$ cat config.mk
export PLATFORM = ihp-sg13g2
export DESIGN_NAME = mem_port_arb
export DESIGN_NICKNAME = d
export VERILOG_FILES = /design/src/rtl/mem_port_arb.sv
export SDC_FILE = /design/constraint.sdc
export NUM_CORES = 1
export LEC_CHECK = 0
export ABC_AREA = 1
export BUFFER_PORTS_ARGS = -buffer_cell sg13g2_buf_1
export CORE_MARGIN = 25
export CORE_UTILIZATION = 52
export DETAILED_ROUTE_END_ITERATION = 10
export HOLD_SLACK_MARGIN = 0.06
export PLACE_DENSITY = 0.82
export SLEW_MARGIN = 20
export SYNTH_ARGS = -nofsm -noshare
export SYNTH_HDL_FRONTEND = slang
export SYNTH_SLANG_ARGS = --single-unit
$ cat constraint.sdc
create_clock -name clk -period 1.1 [get_ports clk]
set_input_delay 0.11 -clock clk [delete_from_list [all_inputs] [get_ports clk]]
set_output_delay 0.11 -clock clk [all_outputs]
set_load 0.05 [all_outputs]
$ cat src/rtl/mem_port_arb.sv
// Arbitrates one single-port memory between instruction fetch (IF) and the data path (D).
// Latency: req sampled in IDLE at T -> gnt at T+1 -> ack at T+MEM_LAT+2; one access in flight at a time.
// Backpressure: req is held by the requester until gnt; halt (IDLE only) or a busy FSM leaves req pending.
//
// Ports: clk/rst_f (sync, active-low); halt; IF side if_req/if_addr -> if_gnt/if_ack/if_rdata;
//        D side d_req/d_we/d_addr/d_wdata -> d_gnt/d_ack/d_rdata;
//        memory side mem_en/mem_we/mem_addr/mem_wdata -> mem_rdata; busy = FSM not in IDLE.
module mem_port_arb #(
  parameter int AW      = 16,
  parameter int DW      = 32,
  parameter int MEM_LAT = 2
) (
  input  logic          clk,
  input  logic          rst_f,
  input  logic          halt,
  input  logic          if_req,
  input  logic [AW-1:0] if_addr,
  output logic          if_gnt,
  output logic          if_ack,
  output logic [DW-1:0] if_rdata,
  input  logic          d_req,
  input  logic          d_we,
  input  logic [AW-1:0] d_addr,
  input  logic [DW-1:0] d_wdata,
  output logic          d_gnt,
  output logic          d_ack,
  output logic [DW-1:0] d_rdata,
  output logic          mem_en,
  output logic          mem_we,
  output logic [AW-1:0] mem_addr,
  output logic [DW-1:0] mem_wdata,
  input  logic [DW-1:0] mem_rdata,
  output logic          busy
);

  typedef enum logic [1:0] {S_IDLE, S_ISSUE, S_WAIT, S_RESP} state_t;

  // MEM_LAT is 1..4, so the WAIT countdown (MEM_LAT-1 .. 0) fits in 2 bits.
  localparam int            CW       = 2;
  localparam logic [CW-1:0] CNT_INIT = CW'(MEM_LAT - 1);

  state_t          state_q, state_d;
  logic [CW-1:0]   cnt_q, cnt_d;
  logic            win_d_q, win_d_d;     // 1 = current access belongs to D
  logic            last_d_q, last_d_d;   // 1 = last tie went to D
  logic            we_q, we_d;
  logic            pick_d;
  logic            if_gnt_q, if_gnt_d, d_gnt_q, d_gnt_d;
  logic            if_ack_q, if_ack_d, d_ack_q, d_ack_d;
  logic [DW-1:0]   if_rdata_q, if_rdata_d, d_rdata_q, d_rdata_d;
  logic            mem_en_q, mem_en_d, mem_we_q, mem_we_d;
  logic [AW-1:0]   mem_addr_q, mem_addr_d;
  logic [DW-1:0]   mem_wdata_q, mem_wdata_d;
  logic            busy_q, busy_d;

  always_comb begin
    state_d     = state_q;
    cnt_d       = cnt_q;
    win_d_d     = win_d_q;
    last_d_d    = last_d_q;
    we_d        = we_q;
    pick_d      = 1'b0;
    if_gnt_d    = 1'b0;
    d_gnt_d     = 1'b0;
    if_ack_d    = 1'b0;
    d_ack_d     = 1'b0;
    if_rdata_d  = if_rdata_q;
    d_rdata_d   = d_rdata_q;
    mem_en_d    = 1'b0;
    mem_we_d    = 1'b0;
    // The address/data registers double as the latch for the winner's request.
    mem_addr_d  = mem_addr_q;
    mem_wdata_d = mem_wdata_q;

    unique case (state_q)
      S_IDLE: begin
        if (!halt && (if_req || d_req)) begin
          // On a tie the port that did not win the previous tie goes first.
          pick_d  = d_req && (!if_req || !last_d_q);
          win_d_d = pick_d;
          if (if_req && d_req) last_d_d = pick_d;
          we_d        = pick_d ? d_we : 1'b0;
          mem_addr_d  = pick_d ? d_addr : if_addr;
          mem_wdata_d = pick_d ? d_wdata : '0;
          // Outputs below are what the ISSUE cycle shows.
          if_gnt_d = !pick_d;
          d_gnt_d  = pick_d;
          mem_en_d = 1'b1;
          mem_we_d = pick_d ? d_we : 1'b0;
          state_d  = S_ISSUE;
        end
      end
      S_ISSUE: begin
        cnt_d   = CNT_INIT;
        state_d = S_WAIT;
      end
      S_WAIT: begin
        if (cnt_q == '0) begin
          if (!we_q) begin
            if (win_d_q) d_rdata_d  = mem_rdata;
            else         if_rdata_d = mem_rdata;
          end
          if_ack_d = !win_d_q;
          d_ack_d  = win_d_q;
          state_d  = S_RESP;
        end else begin
          cnt_d = cnt_q - 2'd1;
        end
      end
      S_RESP: begin
        state_d = S_IDLE;
      end
      default: state_d = S_IDLE;
    endcase

    busy_d = (state_d != S_IDLE);
  end

  always_ff @(posedge clk) begin
    if (!rst_f) begin
      state_q     <= S_IDLE;
      cnt_q       <= '0;
      win_d_q     <= 1'b0;
      last_d_q    <= 1'b0;
      we_q        <= 1'b0;
      if_gnt_q    <= 1'b0;
      d_gnt_q     <= 1'b0;
      if_ack_q    <= 1'b0;
      d_ack_q     <= 1'b0;
      if_rdata_q  <= '0;
      d_rdata_q   <= '0;
      mem_en_q    <= 1'b0;
      mem_we_q    <= 1'b0;
      mem_addr_q  <= '0;
      mem_wdata_q <= '0;
      busy_q      <= 1'b0;
    end else begin
      state_q     <= state_d;
      cnt_q       <= cnt_d;
      win_d_q     <= win_d_d;
      last_d_q    <= last_d_d;
      we_q        <= we_d;
      if_gnt_q    <= if_gnt_d;
      d_gnt_q     <= d_gnt_d;
      if_ack_q    <= if_ack_d;
      d_ack_q     <= d_ack_d;
      if_rdata_q  <= if_rdata_d;
      d_rdata_q   <= d_rdata_d;
      mem_en_q    <= mem_en_d;
      mem_we_q    <= mem_we_d;
      mem_addr_q  <= mem_addr_d;
      mem_wdata_q <= mem_wdata_d;
      busy_q      <= busy_d;
    end
  end

  assign if_gnt    = if_gnt_q;
  assign d_gnt     = d_gnt_q;
  assign if_ack    = if_ack_q;
  assign d_ack     = d_ack_q;
  assign if_rdata  = if_rdata_q;
  assign d_rdata   = d_rdata_q;
  assign mem_en    = mem_en_q;
  assign mem_we    = mem_we_q;
  assign mem_addr  = mem_addr_q;
  assign mem_wdata = mem_wdata_q;
  assign busy      = busy_q;

endmodule

==> results of run 1 <==
[layout make-up]
class / instances / area, um2 / share of cell area [%]
clock buffer: 49 / 1500 / 8.49
clock inverter: 2 / 10.9 / 0.0615
inverter: 107 / 610 / 3.44
multi-input combinational: 469 / 4100 / 23.2
sequential: 126 / 6180 / 34.9
tie: 126 / 914 / 5.16
timing repair buffer: 418 / 4390 / 24.8
[registers in the layout, summed over array words and instances (netlist names), 2 cells and up]
name       count
state_q        2
mem_addr      16
d_rdata       32
if_rdata      32
mem_wdata     32
cnt_q          2
[worst paths after layout]
kind,start,to,slack [ps],cells past startpoint
hold / removal,rst_f,busy,70,3
hold reg to reg,mem_wdata[20],mem_wdata[20],290,2
setup reg to reg,state_q[1],mem_addr[1],-20,6
setup / recovery,state_q[1],mem_addr[1],-20,6
[routing by layer]
layer | vias to the layer above | track usage (%)
Metal5 | - | 0
Metal4 | 6 | 0.834
Metal1 | 3457 | -
Metal2 | 3170 | 29.3
Metal3 | 352 | 16.3
[stage by stage]
step	instance area, um2	instances	worst slack, ps	hold WS, ps
global placement	14300	1139	83.7	274
global route	17700	1297	-70.8	68.1
CTS	17400	1290	7.13	61.5
floorplan	12500	888	188	211
finish	17700	1297	-18.5	65.3
detailed placement	14300	1139	18.1	275
[placed cells by master (no fill, tap or decap)]
| cell | Yosys | routed |
|---|---|---|
| buf_8 | 2 | 52 |
| dfrbpq_1 | 126 | 124 |
| nand2b_1 | 1 | 1 |
| nor2_2 | 4 | 5 |
| nand2b_2 | 1 | 1 |
| nor2b_1 | 97 | 95 |
| and3_1 | 1 | 1 |
| nor2_1 | 23 | 22 |
| nand3_1 | 66 | 66 |
| inv_1 | 103 | 104 |
| inv_2 | 3 | 2 |
| a21oi_1 | 2 | 2 |
| dfrbpq_2 | 0 | 2 |
| o21ai_1 | 19 | 19 |
| buf_1 | 28 | 267 |
| inv_4 | 1 | 2 |
| inv_8 | 0 | 1 |
| dlygate4sd3_1 | 0 | 98 |
| nor3_1 | 16 | 11 |
| nand4_1 | 67 | 67 |
| nor2b_2 | 0 | 2 |
| nand2_1 | 170 | 170 |
| buf_16 | 3 | 18 |
| buf_2 | 11 | 27 |
| buf_4 | 16 | 5 |
| tiehi | 1 | 126 |
| nor3_2 | 1 | 6 |
| xnor2_1 | 1 | 1 |
[logic make-up (layout without fill, tap and decap cells)]
kind of cell              after synthesis  after routing  synth area share (%)
AOI/OAI and AO/OA                      21             21                  1.65
xor gates and xnor gates                1              1                 0.126
buffers and inverters                 167            576                  11.4
DFF                                   126            126                  53.5
other                                   1            126                0.0629
and+or+nand+nor                       447            447                  33.3
[what timing repair did]
action / in CTS / in global routing
endpoints found under the setup margin: 1 / 75
hold buffers: 99 / 0
hold endpoints to repair: 111 / 0
setup buffers: 1 / 11
pin swaps: 0 / 12
resized for setup: 0 / 43
[report_power, final]
group | switching (uW) | total [uW] | internal, uW
logic | 1610 | 2510 | 901
clock network | 1710 | 6020 | 4300
registers | 150 | 6910 | 6760
total | 3470 | 15400 | 12000
[worst register-to-register path: cells and delay by family, from the launching register on]
family	cells	stage delay, ps
DFF	1	190
and+or+nand+nor	4	540
buffers and inverters	2	260
==> flow_metrics.tcl, run 1 <==
set metrics [dict create \
    powerDensity_nw_per_um2 872 \
    status "finished with violations" \
    rsz0062_at_grt "true" \
    finalNetCount 1399 \
    drt_wl_total_mm 34.5 \
    setup_viol 1 \
    grt_use_total_pct 11.2 \
    power.leakage_uw 0.423 \
    drtIter0Drc 649 \
    highest_layer "Metal5" \
    post-route-util_pct 81.0 \
    cts-buffers-inserted 49 \
    synth_area_um2 11500 \
    path_delay_family "simple AND/OR/NAND/NOR gates" \
    hp-class "input port to register" \
    ys.flop_type "dfrbpq_1" \
    crit_arrival_ps 1350 \
    cts_tree "done" \
    relSlewSlack_pct 89.5 \
    ys.warnings.count 1 \
    via_per_inst 5.39 \
    drc 0 \
    endpoint_kind "register" \
    cap_violations 0 \
    final_antenna_net_count 0 \
    seq_area_frac_synth_pct 53.5 \
    cp-start-kind "register" \
    critPathRequiredTime_ps 1330 \
    fin_ws_ps -18.5 \
    fp.dieW_um 199 \
    drive_gt1_share_pct 9.48 \
    synth_area_leaders "dfrbpq_1, nand2_1, nor2b_1" \
    antennaDiodeCount 0 \
    cts_max_path_buffers 3 \
    routed-wl-metal3_mm 14.1 \
    synth_most_common_cell "nand2_1" \
    die_h_um 199 \
    tightest_slew_ps 262 \
    drt-metal2-wl_mm 18.0 \
    tns_ps -18.5 \
    total_power_uw 15400 \
    yosys-top-cells-count "nand2_1, dfrbpq_1, inv_1" \
    num-fill-cells 833 \
    place_hpwl_mm 22.3 \
    avgRoutedWirePerCell_um 26.6 \
    antenna_found_initial 0 \
    pin_count 221 \
    grt_pass1_vias 6841 \
    vias 6985 \
    die-area_um2 39600 \
    grt_max_degree 17 \
    gp_congestion 0.569 \
    dr.pass1.iters 5 \
    yosys.area.top_type "dfrbpq_1" \
    cts_sinks 126 \
    path_clk_slew_ps 20 \
    max_freq_mhz 894 \
    metal4WireLength_mm 2.34 \
    synth-seq-cells 126 \
    htreeDepth 5 \
    fin_crit_ps 1120 \
    drv_fanout 1 \
    hold_viol_final 0 \
    root_buffer "buf_8" \
    start_util_pct 52.8 \
    grt_pass1_wl_mm 50.0 \
    fin_crit_sh_pct 102 \
    synthCells 763 \
    clock_skew_ps 4.30 \
    max_stage_delay_ps 190 \
    coreArea_um2 21900 \
    syn_to_final_growth_pct 53.4 \
    peakVddDrop_v 0.0249 \
    crit_fanout 8 \
    violations "fanout limit, setup timing" \
    maxSlewViolCount 0 \
    syn_area_per_cell_um2 15.1 \
    cp_cell_sequence "nor3_2 -> nand2b_2 -> buf_8 -> buf_2 -> nor3_1 -> nor2_1" \
    yosysUniqueCellTypes 24 \
    crit_buf_inv 2 \
    overflow 0 \
    synth.top_cell.area_share_pct 53.5 \
    critPathSlowestCell "dfrbpq_2" \
    crit_type "register to register" \
    portBuffers 220 \
    row_count 39 \
    clk_latency_ps 360 \
    nWellTaps 0 \
]
Power figures use the tool's default switching activity.
==> run 2, diff against run 1 <==
--- a/config.mk
+++ b/config.mk
@@ -7,6 +7,7 @@
 export LEC_CHECK = 0
 export ABC_AREA = 1
 export BUFFER_PORTS_ARGS = -buffer_cell sg13g2_buf_1
+export CORE_ASPECT_RATIO = 0.6
 export CORE_MARGIN = 25
 export CORE_UTILIZATION = 52
 export DETAILED_ROUTE_END_ITERATION = 10
==> run 2 against run 1 <==
Compared with the run above: routed wire length is 3.3% lower; cell count rose by 0.54%; highest routed layer unchanged; final area decreased by 0.41%; register-to-register slack better by 60 ps; the run ends with fanout limit unresolved; maximum frequency is 6.2% higher; count of clock-buffer cells in the layout stayed put; worst hold slack better by 16 ps; first-iteration DRC count is 24% lower.
==> flow_metrics.tcl, run 2 (synthesis results as in run 1) <==
set metrics [dict create \
    rrSetupSlack_ps 50 \
    cp-start-kind "input port" \
    hold_viol_final 0 \
    clk_latency_ps 370 \
    nWellTaps 0 \
    vias 6776 \
    syn_to_final_growth_pct 52.8 \
    worstRegToRegCells 6 \
    cp_cell_sequence "dlygate4sd3_1 -> buf_1 -> nand2_1 -> nand2_1 -> inv_2 -> buf_8 -> buf_1 -> nor2b_1 -> nor3_1 -> nor2_1" \
    final_cell_mix "buf_1, nand2_1, tiehi, dfrbpq_1, inv_1" \
    rr_endpoint "mem_addr[10]" \
    root_buffer "buf_8" \
    clock_skew_ps 9.48 \
    fp.dieW_um 242 \
    htreeDepth 5 \
    grt_max_degree 17 \
    drv_fanout 1 \
    portBuffers 220 \
    relSlewSlack_pct 89.3 \
    drive_gt1_share_pct 8.51 \
    peakVddDrop_v 0.0266 \
    drc 0 \
    cap_violations 0 \
    tightest_slew_ps 269 \
    endpoint_kind "register" \
    drtIter0Drc 496 \
    maxSlewViolCount 0 \
    final_common_cell "buf_1" \
    die_h_um 165 \
    overflow 0 \
    max_stage_delay_ps 360 \
    path_clk_slew_ps 20 \
    startpoint "if_req" \
    hold-path-cell-count 4 \
    grt_use_total_pct 11.1 \
    grt_pass1_vias 6809 \
    row_count 30 \
    hold-path-endpoint "busy" \
    pin_count 221 \
    hp-class "input port to register" \
    gp_congestion 0.576 \
    cts_sinks 126 \
    crit_arrival_ps 1290 \
    start_util_pct 53.2 \
    drt_wl_total_mm 33.4 \
    critPathSlowestCell "dlygate4sd3_1" \
    setup_viol 0 \
    grt_pass1_wl_mm 49.9 \
    min-delay-start "rst_f" \
    via_per_inst 5.20 \
    antennaDiodeCount 0 \
    avgRoutedWirePerCell_um 25.6 \
    hold_ws_ps 81.1 \
    fin_area_um2 17600 \
    violations "fanout limit" \
    dpl-instance-area_um2 14400 \
    power.leakage_uw 0.408 \
    fin_crit_sh_pct 95.8 \
    crit_fanout 7 \
    powerDensity_nw_per_um2 874 \
    cts_tree "done" \
    finalNetCount 1406 \
    die-area_um2 40100 \
    post-route-util_pct 81.2 \
    status "finished with violations" \
    max_freq_mhz 949 \
    r2r_start "state_q[1]" \
    fin_crit_ps 1050 \
    dr.pass1.iters 5 \
    critPathRequiredTime_ps 1340 \
    crit_type "input port to register" \
    antenna_found_initial 0 \
    coreArea_um2 21700 \
    cts-buffers-inserted 49 \
    cts_max_path_buffers 3 \
    place_hpwl_mm 23.2 \
    final_antenna_net_count 0 \
]
run 2: cell types whose count changed in the layout (fill, tap and decap cells not counted), sizes merged:
cell	change
dlygate4sd3	-1
buf	+8
run 2: final cells by class:
| cell class | count | area (um2) |
|---|---|---|
| multi-input combinational | 469 | 4070 |
| inverter | 107 | 595 |
| tie | 126 | 914 |
| sequential | 126 | 6180 |
| fill | 853 | 4080 |
| timing repair buffer | 425 | 4360 |
| clock inverter | 2 | 10.9 |
| clock buffer | 49 | 1500 |
run 2: repair_timing:
item | 4_1_cts | 5_1_grt
endpoints found under the setup margin | 11 | 58
pin swaps | 0 | 6
endpoints found under the hold margin | 112 | 0
resized for setup | 0 | 15
hold buffers | 97 | 0
setup buffers | 1 | 5
run 2: worst max path at each step:
stage	end	slack, ps
5_1_grt	if_rdata[18]	-20
3_3_place_gp	mem_wdata[14]	60
6_report	mem_addr[10]	50
4_1_cts	mem_wdata[16]	10
2_1_floorplan	mem_wdata[10]	190
3_5_place_dp	mem_wdata[16]	-50
run 2: critical path, delay by kind of cell:
kind	cells	cell delay, ps
buffers and inverters	5	770
and+or+nand+nor	5	410
run 2: stage by stage:
step           power (uW)  std cells  TNS [ps]  setup WS [ps]
6_report            15400       1304         0           46.4
3_3_place_gp         9050       1148         0           58.4
5_1_grt             15900       1304     -59.2          -15.1
4_1_cts             15300       1299         0           14.7
3_5_place_dp         9100       1150      -128          -47.3
2_1_floorplan        8440        888         0            188
run 2: layer usage:
metal / up-vias / wire, um / global-route usage, %
Metal1: 3477 / - / -
Metal2: 3076 / 18000 / 29.1
Metal3: 221 / 13900 / 16.4
Metal4: 2 / 1450 / 0.415
Metal5: - / 12 / 0
run 2: report_power, final:
group	internal (uW)	switching (uW)	total, uW
clock	4310	1750	6060
combinational	886	1560	2450
sequential	6770	149	6910
total	12000	3460	15400
==> run 3, diff against run 2 <==
--- a/config.mk
+++ b/config.mk
@@ -5,11 +5,10 @@
 export SDC_FILE = /design/constraint.sdc
 export NUM_CORES = 1
 export LEC_CHECK = 0
-export ABC_AREA = 1
 export BUFFER_PORTS_ARGS = -buffer_cell sg13g2_buf_1
 export CORE_ASPECT_RATIO = 0.6
 export CORE_MARGIN = 25
-export CORE_UTILIZATION = 52
+export CORE_UTILIZATION = 51
 export DETAILED_ROUTE_END_ITERATION = 10
 export HOLD_SLACK_MARGIN = 0.06
 export PLACE_DENSITY = 0.82
==> run 3 against run 2 <==
Compared with the run above: the flow still finishes with violations (fanout limit); worst setup slack got worse by 18 ps; sequential share of layout area rose by 2.8 points; total power decreased by 9.2%; register-to-register slack got worse by 20 ps; clock skew is 1.4 ps higher; critical endpoint is now mem_wdata[7].
==> flow_metrics.tcl, run 3 <==
set metrics [dict create \
    cp-start-kind "input port" \
    max_freq_mhz 933 \
    coreArea_um2 20200 \
    fp.dieW_um 235 \
    cp_common_cell "buf_2" \
    grt_max_degree 17 \
    dpl-instance-area_um2 13100 \
    drive_gt1_share_pct 10.6 \
    path_clk_slew_ps 20 \
    ys.flop_type "dfrbpq_1" \
    peakVddDrop_v 0.0158 \
    synth_most_common_cell "dfrbpq_1" \
    synth_area_leaders "dfrbpq_1, o21ai_1, nand2_1" \
    overflow 0 \
    dr.pass1.iters 4 \
    portBuffers 220 \
    crit_fanout 8 \
    drt_wl_total_mm 31.2 \
    gp_congestion 0.605 \
    critPathRequiredTime_ps 1320 \
    row_count 29 \
    path_delay_family "buffers and inverters" \
    htreeDepth 5 \
    nWellTaps 0 \
    final_antenna_net_count 0 \
    relSlewSlack_pct 89.6 \
    tightest_slew_ps 260 \
    clock_skew_ps 10.9 \
    cts_max_path_buffers 3 \
    start_util_pct 51.9 \
    place_hpwl_mm 21.6 \
    synth_area_um2 10500 \
    drc 0 \
    grt_pass1_wl_mm 46.0 \
    antennaDiodeCount 0 \
    final_cell_mix "buf_1, tiehi, dfrbpq_1, nand2_1, o21ai_1" \
    hp-class "input port to register" \
    synthCells 573 \
    yosys.area.top_type "dfrbpq_1" \
    avgRoutedWirePerCell_um 28.0 \
    r2r_start "state_q[0]" \
    powerDensity_nw_per_um2 856 \
    root_buffer "buf_8" \
    max_stage_delay_ps 390 \
    fin_crit_ps 1070 \
    cp_cell_sequence "dlygate4sd3_1 -> buf_1 -> nand2_1 -> and3_2 -> buf_2 -> buf_2 -> nand3_1 -> o21ai_1" \
    cts_sinks 126 \
    maxSlewViolCount 0 \
    seq_area_frac_synth_pct 58.8 \
    fin_area_um2 16400 \
    die_h_um 161 \
    finalNetCount 1215 \
    fin_crit_sh_pct 97.4 \
    cts_tree "done" \
    setup_viol 0 \
    dp_slack_ps -158 \
    antenna_found_initial 0 \
    cts-buffers-inserted 49 \
    violations "fanout limit" \
    status "finished with violations" \
    total_power_uw 14000 \
    num-fill-cells 729 \
    crit_arrival_ps 1290 \
    critPathSlowestCell "dlygate4sd3_1" \
    syn_area_per_cell_um2 18.3 \
    startpoint "if_req" \
    die-area_um2 37900 \
    cap_violations 0 \
    drtIter0Drc 445 \
    via_per_inst 5.44 \
    hold_ws_ps 76.7 \
    crit_buf_inv 4 \
    yosys-top-cells-count "dfrbpq_1, nand2_1, o21ai_1" \
    pin_count 221 \
    synth-seq-cells 126 \
    syn_to_final_growth_pct 55.9 \
    drv_fanout 1 \
    synth.top_cell.area_share_pct 58.8 \
    clk_latency_ps 370 \
    grt_use_total_pct 10.8 \
    hold_viol_final 0 \
    min-delay-start "d_addr[3]" \
    final_common_cell "buf_1" \
    yosysUniqueCellTypes 27 \
    vias 6054 \
    crit_type "input port to register" \
    power.leakage_uw 0.396 \
    grt_pass1_vias 6177 \
    fin_ws_ps 28.8 \
    rsz0062_at_grt "true" \
    endpoint_kind "register" \
    ys.warnings.count 1 \
]
[run 3: cell count changes in the layout (fill, tap and decap cells not counted), sizes merged, moves of 22 or more]
cell / before / now
a21oi: 2 / 52
inv: 109 / 7
nand2: 170 / 102
nand2b: 2 / 37
nand4: 67 / 0
nor2: 27 / 5
nor2b: 97 / 2
o21ai: 19 / 98
[run 3: metal layers]
metal	wire length [um]	up-vias	GRT usage (%)	part of all wire, %
Metal5	0	-	0	0
Metal4	1380	0	0.347	4.4
Metal3	13100	245	16.1	42
Metal2	16700	2789	28.0	54
Metal1	-	3020	-	-
[run 3: cells by family after synthesis]
logic type / Yosys count / synth area share, %
flip-flops: 126 / 58.8
AO/OA/AOI/OAI: 150 / 13.0
other: 1 / 0.0692
buffers and inverters: 57 / 8.29
XOR/XNOR: 1 / 0.138
AND/OR/NAND/NOR: 238 / 19.7
[run 3: tightest hold or removal path, stage by stage]
cell      delay (ps)
buf_1             50
nand3b_1          70
o21ai_1           50
a21oi_1           80
[run 3: final timing paths]
check | to | slack (ps) | depth (start not counted)
worst min register to register | if_ack | 270 | 1
worst max register to register | if_rdata[25] | 30 | 6
worst max-delay path | mem_wdata[7] | 30 | 8
worst min-delay path | mem_addr[3] | 80 | 4
[run 3: area by class of cell]
| cell class | instances | area [um2] | share of cell area (%) |
|---|---|---|---|
| repair buffers | 416 | 4260 | 26.1 |
| inverters | 5 | 27.2 | 0.166 |
| tie cells | 126 | 914 | 5.59 |
| clock buffers | 49 | 1500 | 9.20 |
| clock inverters | 2 | 10.9 | 0.0666 |
| flip-flops and latches | 126 | 6180 | 37.8 |
| multi-input cells | 389 | 3460 | 21.1 |
[run 3: power by group]
part           internal, uW  switching [uW]  total [uW]
Sequential             6490            77.8        6570
Combinational           568             874        1440
Clock                  4310            1690        5990
Total                 11400            2640       14000
[run 3: stage by stage]
| step | std cells | util (%) | setup TNS [ps] |
|---|---|---|---|
| floorplan | 698 | - | 0 |
| global placement | 959 | 64.5 | 0 |
| detailed placement | 962 | 64.6 | -3140 |
| CTS | 1110 | 79.9 | -16.8 |
| global route | 1113 | 80.9 | -109 |
| finish | 1113 | 80.9 | 0 |
[run 3: what timing repair did]
action / CTS / global route
setup buffers: 2 / 3
endpoints found under the hold margin: 116 / 0
hold buffers: 95 / 0
gates resized for setup: 6 / 39
pin swaps: 1 / 9
setup endpoints to repair: 50 / 94
